`config.mk`:
```
export PLATFORM = ihp-sg13g2
export DESIGN_NAME = video_frame_ctrl
export DESIGN_NICKNAME = d
export VERILOG_FILES = /design/src/rtl/video_frame_ctrl.sv
export SDC_FILE = /design/constraint.sdc
export NUM_CORES = 1
export LEC_CHECK = 0
export BUFFER_PORTS_ARGS = -buffer_cell sg13g2_buf_2
export CAP_MARGIN = 0
export CORE_ASPECT_RATIO = 1.1
export CORE_MARGIN = 22
export CORE_UTILIZATION = 39
export DETAILED_ROUTE_END_ITERATION = 6
export MAX_ROUTING_LAYER = Metal4
export PLACE_DENSITY_LB_ADDON = 0.3
export REMOVE_ABC_BUFFERS = 1
export SLEW_MARGIN = 30
export SYNTH_ARGS = -nofsm -noshare
export SYNTH_HDL_FRONTEND = slang
export SYNTH_SLANG_ARGS = --single-unit
```
`constraint.sdc`:
```
create_clock -name clk -period 2.6 [get_ports clk]
set_input_delay 0.13 -clock clk [delete_from_list [all_inputs] [get_ports clk]]
set_output_delay 0.13 -clock clk [all_outputs]
set_load 0.01 [all_outputs]
```
`src/rtl/video_frame_ctrl.sv`:
```
`default_nettype none
// ============================================================================
// Module   : video_frame_ctrl
// Purpose  : Frame-level sequencer for the video effects IP. Tracks frame
//            boundaries on the Avalon-ST sink handshake. Freezes the register
//            configuration for the duration of a frame. Provides pause,
//            end-of-frame interrupt, and frame-length / framing error flags.
// Revision : 1.0 - initial release
// ----------------------------------------------------------------------------
// Ports
//   clk              rising-edge clock
//   reset            asynchronous active-low reset
//   cfg_ctrl         [0] pause_req, [1] irq_enable
//   cfg_effect       [4:0] effect, [9:8] delete_rgb, [17:16] quantif_level
//   cfg_key          [31:16] color_key, [15:0] color_mask
//   cfg_subst        [15:0] color_substitute
//   irq_clr          pulse, clears the pending interrupt
//   err_clr          pulse, clears err_len and err_sop
//   snk_valid/ready  sink handshake; a beat is valid & ready
//   snk_sop/eop      packet delimiters of the sink stream
//   stream_en        0 while paused (top gates ready/valid with it)
//   act_*            configuration frozen for the current frame
//   irq              pending interrupt gated by irq_enable
//   paused/in_frame  state indications
//   frame_count      completed frames (wrapping)
//   pix_count        beats of the current (or last completed) frame
//   err_len/err_sop  sticky error flags
// ============================================================================
module video_frame_ctrl #(
   parameter int FRAME_PIXELS = 76800,
   parameter int PIX_W        = 17,
   parameter int CNT_W        = 16
) (
   input  logic              clk,
   input  logic              reset,
   input  logic [31:0]       cfg_ctrl,
   input  logic [31:0]       cfg_effect,
   input  logic [31:0]       cfg_key,
   input  logic [31:0]       cfg_subst,
   input  logic              irq_clr,
   input  logic              err_clr,
   input  logic              snk_valid,
   input  logic              snk_ready,
   input  logic              snk_sop,
   input  logic              snk_eop,
   output logic              stream_en,
   output logic [4:0]        act_effect,
   output logic [1:0]        act_delete_rgb,
   output logic [1:0]        act_quantif,
   output logic [15:0]       act_color_key,
   output logic [15:0]       act_color_mask,
   output logic [15:0]       act_color_subst,
   output logic              irq,
   output logic              paused,
   output logic              in_frame,
   output logic [CNT_W-1:0]  frame_count,
   output logic [PIX_W-1:0]  pix_count,
   output logic              err_len,
   output logic              err_sop
);

   localparam logic [PIX_W-1:0] c_FRAME_PIXELS = PIX_W'(FRAME_PIXELS);
   localparam logic [PIX_W-1:0] c_ONE          = PIX_W'(1);
   localparam logic [PIX_W-1:0] c_PIX_MAX      = '1;
   localparam logic [CNT_W-1:0] c_CNT_ONE      = CNT_W'(1);

   typedef enum logic [1:0] {
      ST_WAIT_SOP = 2'd0,
      ST_IN_FRAME = 2'd1,
      ST_PAUSED   = 2'd2
   } state_t;

   state_t             r_state;
   logic               r_in_frame;
   logic [PIX_W-1:0]   r_pix;
   logic [CNT_W-1:0]   r_frames;
   logic               r_pending;
   logic               r_err_len;
   logic               r_err_sop;
   logic [4:0]         r_effect;
   logic [1:0]         r_delete_rgb;
   logic [1:0]         r_quantif;
   logic [15:0]        r_color_key;
   logic [15:0]        r_color_mask;
   logic [15:0]        r_color_subst;

   logic               w_beat;
   logic               w_pause_req;
   logic               w_irq_en;
   logic [PIX_W-1:0]   w_pix_inc;
   state_t             w_state_nxt;
   logic [PIX_W-1:0]   w_pix_nxt;
   logic               w_frame_end;
   logic [PIX_W-1:0]   w_frame_len;
   logic               w_sop_err;
   logic               w_len_err;

   // Register fields that have no function in this block.
   logic               w_unused_cfg;
   assign w_unused_cfg = ^{cfg_ctrl[31:2], cfg_effect[31:18], cfg_effect[15:10],
                           cfg_effect[7:5], cfg_subst[31:16]};

   assign w_beat      = snk_valid & snk_ready;
   assign w_pause_req = cfg_ctrl[0];
   assign w_irq_en    = cfg_ctrl[1];

   // Saturating increment: an over-long frame parks at the maximum count and
   // still flags a length error at its EOP.
   assign w_pix_inc = (r_pix == c_PIX_MAX) ? r_pix : r_pix + c_ONE;

   // ------------------------------------------------------------------------
   // Next-state / event decode
   // ------------------------------------------------------------------------
   always_comb begin
      w_state_nxt = r_state;
      w_pix_nxt   = r_pix;
      w_frame_end = 1'b0;
      w_frame_len = r_pix;
      w_sop_err   = 1'b0;

      case (r_state)
         ST_WAIT_SOP: begin
            if (w_beat) begin
               if (snk_sop) begin
                  if (snk_eop) begin
                     // Single-beat frame: closes immediately.
                     w_frame_end = 1'b1;
                     w_frame_len = c_ONE;
                  end else begin
                     w_state_nxt = ST_IN_FRAME;
                     w_pix_nxt   = c_ONE;
                  end
               end else begin
                  // Data outside a frame is dropped.
                  w_sop_err = 1'b1;
               end
            end else if (w_pause_req) begin
               // A SOP beat takes precedence over a pause request.
               w_state_nxt = ST_PAUSED;
            end
         end

         ST_IN_FRAME: begin
            if (w_beat) begin
               if (snk_sop) begin
                  // Missing EOP: the new SOP restarts the frame.
                  w_sop_err = 1'b1;
                  if (snk_eop) begin
                     w_frame_end = 1'b1;
                     w_frame_len = c_ONE;
                     w_state_nxt = ST_WAIT_SOP;
                  end else begin
                     w_pix_nxt   = c_ONE;
                  end
               end else if (snk_eop) begin
                  w_frame_end = 1'b1;
                  w_frame_len = w_pix_inc;
                  w_state_nxt = ST_WAIT_SOP;
               end else begin
                  w_pix_nxt   = w_pix_inc;
               end
            end
         end

         ST_PAUSED: begin
            if (!w_pause_req) begin
               w_state_nxt = ST_WAIT_SOP;
            end
         end

         default: begin
            w_state_nxt = ST_WAIT_SOP;
         end
      endcase

      // The completed length stays visible until the next SOP.
      if (w_frame_end) begin
         w_pix_nxt = w_frame_len;
      end
   end

   assign w_len_err = w_frame_end && (w_frame_len != c_FRAME_PIXELS);

   // ------------------------------------------------------------------------
   // State and registered outputs
   // ------------------------------------------------------------------------
   always_ff @(posedge clk or negedge reset) begin
      if (!reset) begin
         r_state       <= ST_WAIT_SOP;
         r_in_frame    <= 1'b0;
         r_pix         <= '0;
         r_frames      <= '0;
         r_pending     <= 1'b0;
         r_err_len     <= 1'b0;
         r_err_sop     <= 1'b0;
         r_effect      <= '0;
         r_delete_rgb  <= '0;
         r_quantif     <= '0;
         r_color_key   <= '0;
         r_color_mask  <= '0;
         r_color_subst <= '0;
      end else begin
         r_state    <= w_state_nxt;
         r_in_frame <= (w_state_nxt == ST_IN_FRAME);
         r_pix      <= w_pix_nxt;

         // Configuration tracks the registers everywhere except inside a
         // frame, so the values sampled with the SOP beat stay frozen.
         if (r_state != ST_IN_FRAME) begin
            r_effect      <= cfg_effect[4:0];
            r_delete_rgb  <= cfg_effect[9:8];
            r_quantif     <= cfg_effect[17:16];
            r_color_key   <= cfg_key[31:16];
            r_color_mask  <= cfg_key[15:0];
            r_color_subst <= cfg_subst[15:0];
         end

         if (w_frame_end) begin
            r_frames <= r_frames + c_CNT_ONE;
         end

         // Set wins over a same-cycle clear.
         r_pending <= (w_frame_end & w_irq_en) | (r_pending & ~irq_clr);
         r_err_len <= w_len_err | (r_err_len & ~err_clr);
         r_err_sop <= w_sop_err | (r_err_sop & ~err_clr);
      end
   end

   assign stream_en       = (r_state != ST_PAUSED);
   assign paused          = (r_state == ST_PAUSED);
   assign in_frame        = r_in_frame;
   assign irq             = r_pending & w_irq_en;
   assign frame_count     = r_frames;
   assign pix_count       = r_pix;
   assign err_len         = r_err_len;
   assign err_sop         = r_err_sop;
   assign act_effect      = r_effect;
   assign act_delete_rgb  = r_delete_rgb;
   assign act_quantif     = r_quantif;
   assign act_color_key   = r_color_key;
   assign act_color_mask  = r_color_mask;
   assign act_color_subst = r_color_subst;

endmodule
`default_nettype wire

```
# Word level (Yosys, flattened, before mapping)
# Index checks and enable logic that the tools add are counted.
# W data, S select, Z words.
[word_totals]
reg_bits = 96
input_bits = 136
output_inout_bits = 96
word_cells = 75
[op_classes]
add_sub_neg = 2
n_eq_ne = 11
mux = 34
n_bitwise = 11
n_reduce_logical = 4
[ops]
columns = ["op", "count"]
rows = [
  ["$mux W17", 14],
  ["$pmux W17 S2", 2],
  ["$add A17 B1 Y17 const B", 1],
  ["$eq A17 B17 Y1 const B", 1],
  ["$ne A17 B17 Y1 const B", 1],
  ["$add A16 B1 Y16 const B", 1],
  ["$mux W2", 7],
  ["$ne A3 B3 Y1 const B", 3],
  ["$mux W1", 8],
  ["$and A1 B1 Y1", 6],
  ["$pmux W2 S3", 1],
  ["$reduce_and A5 Y1", 1],
  ["$eq A2 B1 Y1 const B", 2],
  ["$ne A4 B4 Y1 const B", 1],
  ["$pmux W1 S2", 2],
  ["$or A1 B1 Y1", 3],
  ["$reduce_bool A3 Y1", 1],
  ["$eq A2 B2 Y1 const B", 1],
  ["$logic_not A2 Y1", 1],
  ["$ne A2 B1 Y1 const B", 1],
  ["$ne A2 B2 Y1 const B", 1],
  ["$not A1 Y1", 2],
  ["$logic_and A1 B1 Y1", 1],
]

# Logic depth before layout (Yosys ltp)
# Gate-level depths: netlist of run 1.
[logic_depth]
depth_word = 9
mapped_depth = 8

# Worst setup path before layout of run 1
# OpenSTA, ideal clock, no wires.
[synth_timing]
path_kind = "flip-flop to flip-flop"
start = "register r_state[1]"
end = "register r_frames[15], in the netlist frame_count[15]"
arrival_ns = 1.320
required_ns = 2.477
setup_slack_ns = 1.157
stages_incl_launch_ff = 9
synth_period_minus_slack_ns = 1.443
path_cell_list = "dfrbpq_1 > nand3b_1 > buf_4 > nor3_2 > and4_1 > buf_8 > and4_2 > nand4_1 > xnor2_1"
[synth_via]
elab_chain_len = 2
[synth_rtl]
columns = ["element", "line", "rtl"]
rows = [
  ["from (decl)", "73", "state_t r_state;"],
  ["from (signal assigned)", "203", "r_state <= w_state_nxt;"],
  ["$eq A2 B1 Y1 / $logic_not A2 Y1 (equally long branches)", "121", "case (r_state)"],
  ["$pmux W1 S2 *", "121", ""],
  ["to (signal assigned)", "219", "r_frames <= r_frames + c_CNT_ONE;"],
  ["to (decl)", "76", "logic [CNT_W-1:0] r_frames;"],
]
# Mark *: on every way between the ends. The rest lies on a longest branch, timed or not.
# A chain may end at the register's enable or synchronous reset.

# Worst setup path after layout of run 1
# Same ends and word-level chain as after synthesis.

==> impl_metrics.toml, run 1 <==
[outcome]
run_status = "finished, violations left"
violations = "max-fanout violations"

[synthesis]
synth.most_common_cell = "dfrbpq_1"
synth_top_area_share_pct = 61.6
yosys_warnings = 1
synth_comb_area_leader = "multiplexers"
synth_area_per_cell_um2 = 21.8
yosys.area.top_type = "dfrbpq_1"
ys_seq_area_share_pct = 61.6
synth_xor_area_share_pct = 3.27
synth_area_leaders = "dfrbpq_1 (62%), mux2_1 (14%), a21oi_1 (2.9%)"
muxShareOfSynthArea_pct = 13.7
syn_inst = 346
yosysUniqueCellTypes = 28
synth-seq-cells = 95
synth_compound_area_share_pct = 5.69
yosys_most_used_dff = "dfrbpq_1"
synthSimpleGateAreaFrac_pct = 13.1
synthTopCellsByCount = "dfrbpq_1 (95), mux2_1 (57), a21oi_1 (24), nand2_1 (20), inv_1 (16)"
synth.cell_area_um2 = 7550

[global_route]
grt_pass1_vias = 3429
track_usage_pct = 9.37
grt.overflow.total = 0
antenna_found_initial = 0
grt_pass1_wl_um = 25200
grt_max_degree = 17

[clock_tree]
cts_resized = 0
clk_pin_slew_ns = 0.03
clock-sinks = 95
cts_tree = "done"
insertion_delay_ns = 0.29
root_buffer = "buf_8"
cts_buffer_depth = 2
htreeDepth = 4
cts_buffers = 17

[routing]
wl_metal3_um = 8050
wirelength_um = 17100
via_count = 3235
via_per_inst = 5.94
initialDrtViolationCount = 182
dr.pass1.iters = 4
antenna_left = 0
wl_metal4_um = 236
wire_per_inst_um = 31.4
wl_metal2_um = 8840
drc_errors = 0

[final_layout]
finish.utilization_pct = 52.0
drive_above_1_share_pct = 33.2
area_growth_pct = 31.1
finalNonFillerCells = 545
final_area_um2 = 9900
nNetsFinal = 682
diodes = 0

[placement]
post-place-ws_ns = 1.04
dpl-instance-area_um2 = 9130
dp_cells = 526
port_buffers = 162
gp_congestion = 0.714
place_hpwl_um = 13900

[timing]
finalSetupViolCount = 0
hold_slack_ns = 0.0230
min_period_ns = 1.58
setup_tns_ns = 0
layout_setup_ws_ns = 1.02
relSlewSlack_pct = 82.1
rsz0062_at_grt = "no"
tightest_slew_ns = 0.449
finalCritPeriodShare_pct = 60.6
skew_ns = 0.00279
slew_viol_final = 0
fanout_violations = 1
hold_viol = 0
fmax_mhz = 634

[pwr]
total_power_mw = 3.86
p_leak_nw = 652
ir_drop_mv = 2.73
power_density_nw_per_um2 = 390

[min_path]
min_path_type = "in2reg"

[floorplan]
dieWidth_um = 177
io_pins = 232
start_util_pct = 39.7
die-area_um2 = 33600
die_y_um = 190
num_rows = 38
taps = 0
core_um2 = 19000

[flow_run]
maxCapViolations = 0

[setup_path]
critPathCaptureType = "flop"
critical_path_class = "reg2reg"
slowest_delay_ns = 0.29
cp_cell_sequence = "nand3b_1, nor3_2, and4_1, and4_2, nand4_1, xnor2_1"
cp-start-kind = "flop"
crit_slowest_cell = "nand3b_1"
cp_max_fo = 7
arrival_ns = 1.75
required_ns = 2.77
[final cells by class]
type | count | area [µm²]
clock buffers | 17 | 749
clock inverters | 1 | 5.44
fillers | 989 | 9130
inverters | 16 | 87.1
multi-input cells | 223 | 2700
flip-flops and latches | 95 | 4650
repair buffers | 193 | 1700
[power breakdown]
group	internal, mW	switching (mW)	total [mW]
clock	0.921	0.433	1.35
combinational	0.179	0.163	0.342
sequential	2.11	0.0584	2.17
total	3.21	0.654	3.86
[final timing paths]
kind | endpoint | slack (ns) | startpoint | depth (start not counted)
max | frame_count[15] | 1.02 | r_state[1] | 6
min | r_pending | 0.02 | cfg_ctrl[1] | 3
min reg2reg | frame_count[15] | 0.28 | frame_count[15] | 1
min in group asynchronous | act_color_mask[13] | 0.06 | reset | 1
max reg2reg | frame_count[15] | 1.02 | r_state[1] | 6
max in group asynchronous | r_state[0] | 1.80 | reset | 4
[layout by cell type, fill, tap and decap left out, drive strengths merged]
cell,count
dfrbpq,95
nand2b,7
nand3,11
nand4,14
nor4,4
a22oi,4
nand2,20
nor2b,3
xor2,4
nor3,4
or2,3
dlygate4sd3,1
nand3b,2
nor2,15
and4,8
mux2,57
xnor2,13
and3,5
a21oi,24
a21o,1
o21ai,14
a221oi,2
and2,8
buf,209
inv,17
[cells by family after synthesis]
group | after synthesis
DFF | 95
xor gates and xnor gates | 17
AOI/OAI and AO/OA | 45
and+or+nand+nor | 104
buffers and inverters | 28
muxes | 57
[flip-flops by register name, summed over array words and instances, names as in the netlist]
register         flops
act_color_key       16
act_color_mask      16
act_color_subst     16
act_delete_rgb       2
act_effect           5
act_quantif          2
err_len              1
err_sop              1
frame_count         16
pix_count           17
r_pending            1
r_state              2
[routing by layer]
layer / global-route usage [%] / part of all wire, %
Metal5: - / 0
Metal4: 0 / 1.4
Metal3: 11.0 / 47
Metal2: 16.6 / 52
[timing repair]
| item | in CTS | in global routing |
|---|---|---|
| hold buffers | 1 | 0 |
| endpoints found under the hold margin | 1 | 0 |
| setup buffers | 0 | 0 |
[critical path: cells and delay by family (launching register included)]
family | cells | cell delay [ns]
xor+xnor | 1 | 0.11
simple gates | 5 | 1.14
flops | 1 | 0.20
Note: power is estimated with default switching activity, not from simulation.
==> inputs of run 2 (changes only) <==
==> constraint.sdc (replaced) <==
create_clock -name clk -period 1.4 [get_ports clk]
set_input_delay 0.07 -clock clk [delete_from_list [all_inputs] [get_ports clk]]
set_output_delay 0.07 -clock clk [all_outputs]
set_load 0.01 [all_outputs]
==> impl_metrics.toml, run 2 (synthesized netlist as in run 1, its figures left out) <==
[timing]
slew_viol_final = 0
setup_tns_ns = 0
skew_ns = 0.00284
tightest_slew_ns = 0.291
fmax_mhz = 760
finalSetupViolCount = 0
relSlewSlack_pct = 88.4
min_period_ns = 1.32
rsz0062_at_grt = "yes"
finalCritPeriodShare_pct = 93.9
hold_viol = 0
hold_slack_ns = 0.0482
fanout_violations = 1

[setup_path]
cp_max_fo = 8
required_ns = 1.57
critPathCaptureType = "flop"
arrival_ns = 1.49
crit_slowest_cell = "dlygate4sd3_1"
cp_cell_sequence = "nand3b_1, nor3_2, buf_1, buf_2, a22oi_1, inv_1, dlygate4sd3_1"
path_delay_family = "buffers and inverters"
slowest_delay_ns = 0.36
critical_path_class = "reg2reg"
cp.buffers_inverters = 4
cp-start-kind = "flop"

[routing]
wirelength_um = 19800
via_per_inst = 5.80
initialDrtViolationCount = 172
drc_errors = 0
dr.pass1.iters = 4
via_count = 3631
wire_per_inst_um = 31.6
antenna_left = 0

[floorplan]
io_pins = 232
taps = 0
dieWidth_um = 177
num_rows = 38
die_y_um = 190
start_util_pct = 39.7
die-area_um2 = 33600
core_um2 = 19000

[clock_tree]
cts_buffers = 17
cts_setup_buffers = 0
htreeDepth = 4
insertion_delay_ns = 0.29
clk_pin_slew_ns = 0.03
cts_tree = "done"
clock-sinks = 95
root_buffer = "buf_8"
cts_buffer_depth = 2

[final_layout]
area_growth_pct = 46.9
finish.utilization_pct = 58.3
drive_above_1_share_pct = 30.7
nNetsFinal = 763
mostFrequentLayoutCell = "buf_2"
diodes = 0
layout_common_cells = "buf_2 (170), dfrbpq_1 (95), dlygate4sd3_1 (63)"
largest_reg_flops = 17
final_area_um2 = 11100

[placement]
port_buffers = 162
gp_congestion = 0.706
dpl-instance-area_um2 = 9300
place_hpwl_um = 14100

[global_route]
grt_pass1_vias = 3877
grt_pass1_wl_um = 29300
antenna_found_initial = 0
track_usage_pct = 11.1
grt_max_degree = 17
grt.overflow.total = 0

[outcome]
run_status = "finished, violations left"
violations = "max-fanout violations"

[flow_run]
maxCapViolations = 0

[pwr]
p_leak_nw = 601
ir_drop_mv = 5.89
power_density_nw_per_um2 = 658

[min_path]
min_path_type = "in2async"
-- run 2: cell count changes in the layout (fill, tap and decap cells not counted) --
cell / before / now
nor3_2: 1 / 3
buf_8: 1 / 2
dlygate4sd3_1: 1 / 63
nor3_1: 3 / 1
buf_2: 162 / 170
buf_1: 30 / 40
-- run 2: routing by layer --
| metal | wire length (µm) | track usage (%) |
|---|---|---|
| Metal5 | 0 | - |
| Metal4 | 713 | 0.607 |
| Metal2 | 10500 | 20.4 |
| Metal3 | 8550 | 12.0 |
-- run 2: layout make-up --
type	count	area, µm²
inverter	16	87.1
clock inverter	1	5.44
clock buffer	17	749
multi-input combinational	223	2720
sequential	95	4650
timing repair buffer	274	2880
fill	928	7930
-- run 2: timing repair --
item	4_1_cts	5_1_grt
hold buffers	63	0
endpoints found under the hold margin	61	0
setup endpoints to repair	0	9
resized for setup	0	4
-- run 2: final timing paths --
check,startpoint,endpoint,slack [ns],cells past startpoint
max in group asynchronous,reset,act_color_key[8],0.89,3
hold / removal,reset,act_color_subst[7],0.05,1
min in group clk,snk_sop,err_sop,0.05,3
hold reg to reg,frame_count[15],frame_count[15],0.28,1
setup / recovery,r_state[1],r_pending,0.08,7
setup reg to reg,r_state[1],r_pending,0.08,7
-- run 2: per-stage QoR --
step,power [mW],setup WS (ns),instances
global placement,4.69,0.0644,545
detailed placement,4.70,0.0584,545
floorplan,4.35,-1.78,334
global route,7.53,-0.0340,626
CTS,7.35,0.0193,626
finish,7.30,0.0849,626
-- run 2: power breakdown --
group | switching (mW) | internal, mW | total, mW
Clock | 0.791 | 1.71 | 2.50
Sequential | 0.113 | 3.91 | 4.03
Combinational | 0.335 | 0.436 | 0.772
Total | 1.24 | 6.06 | 7.30
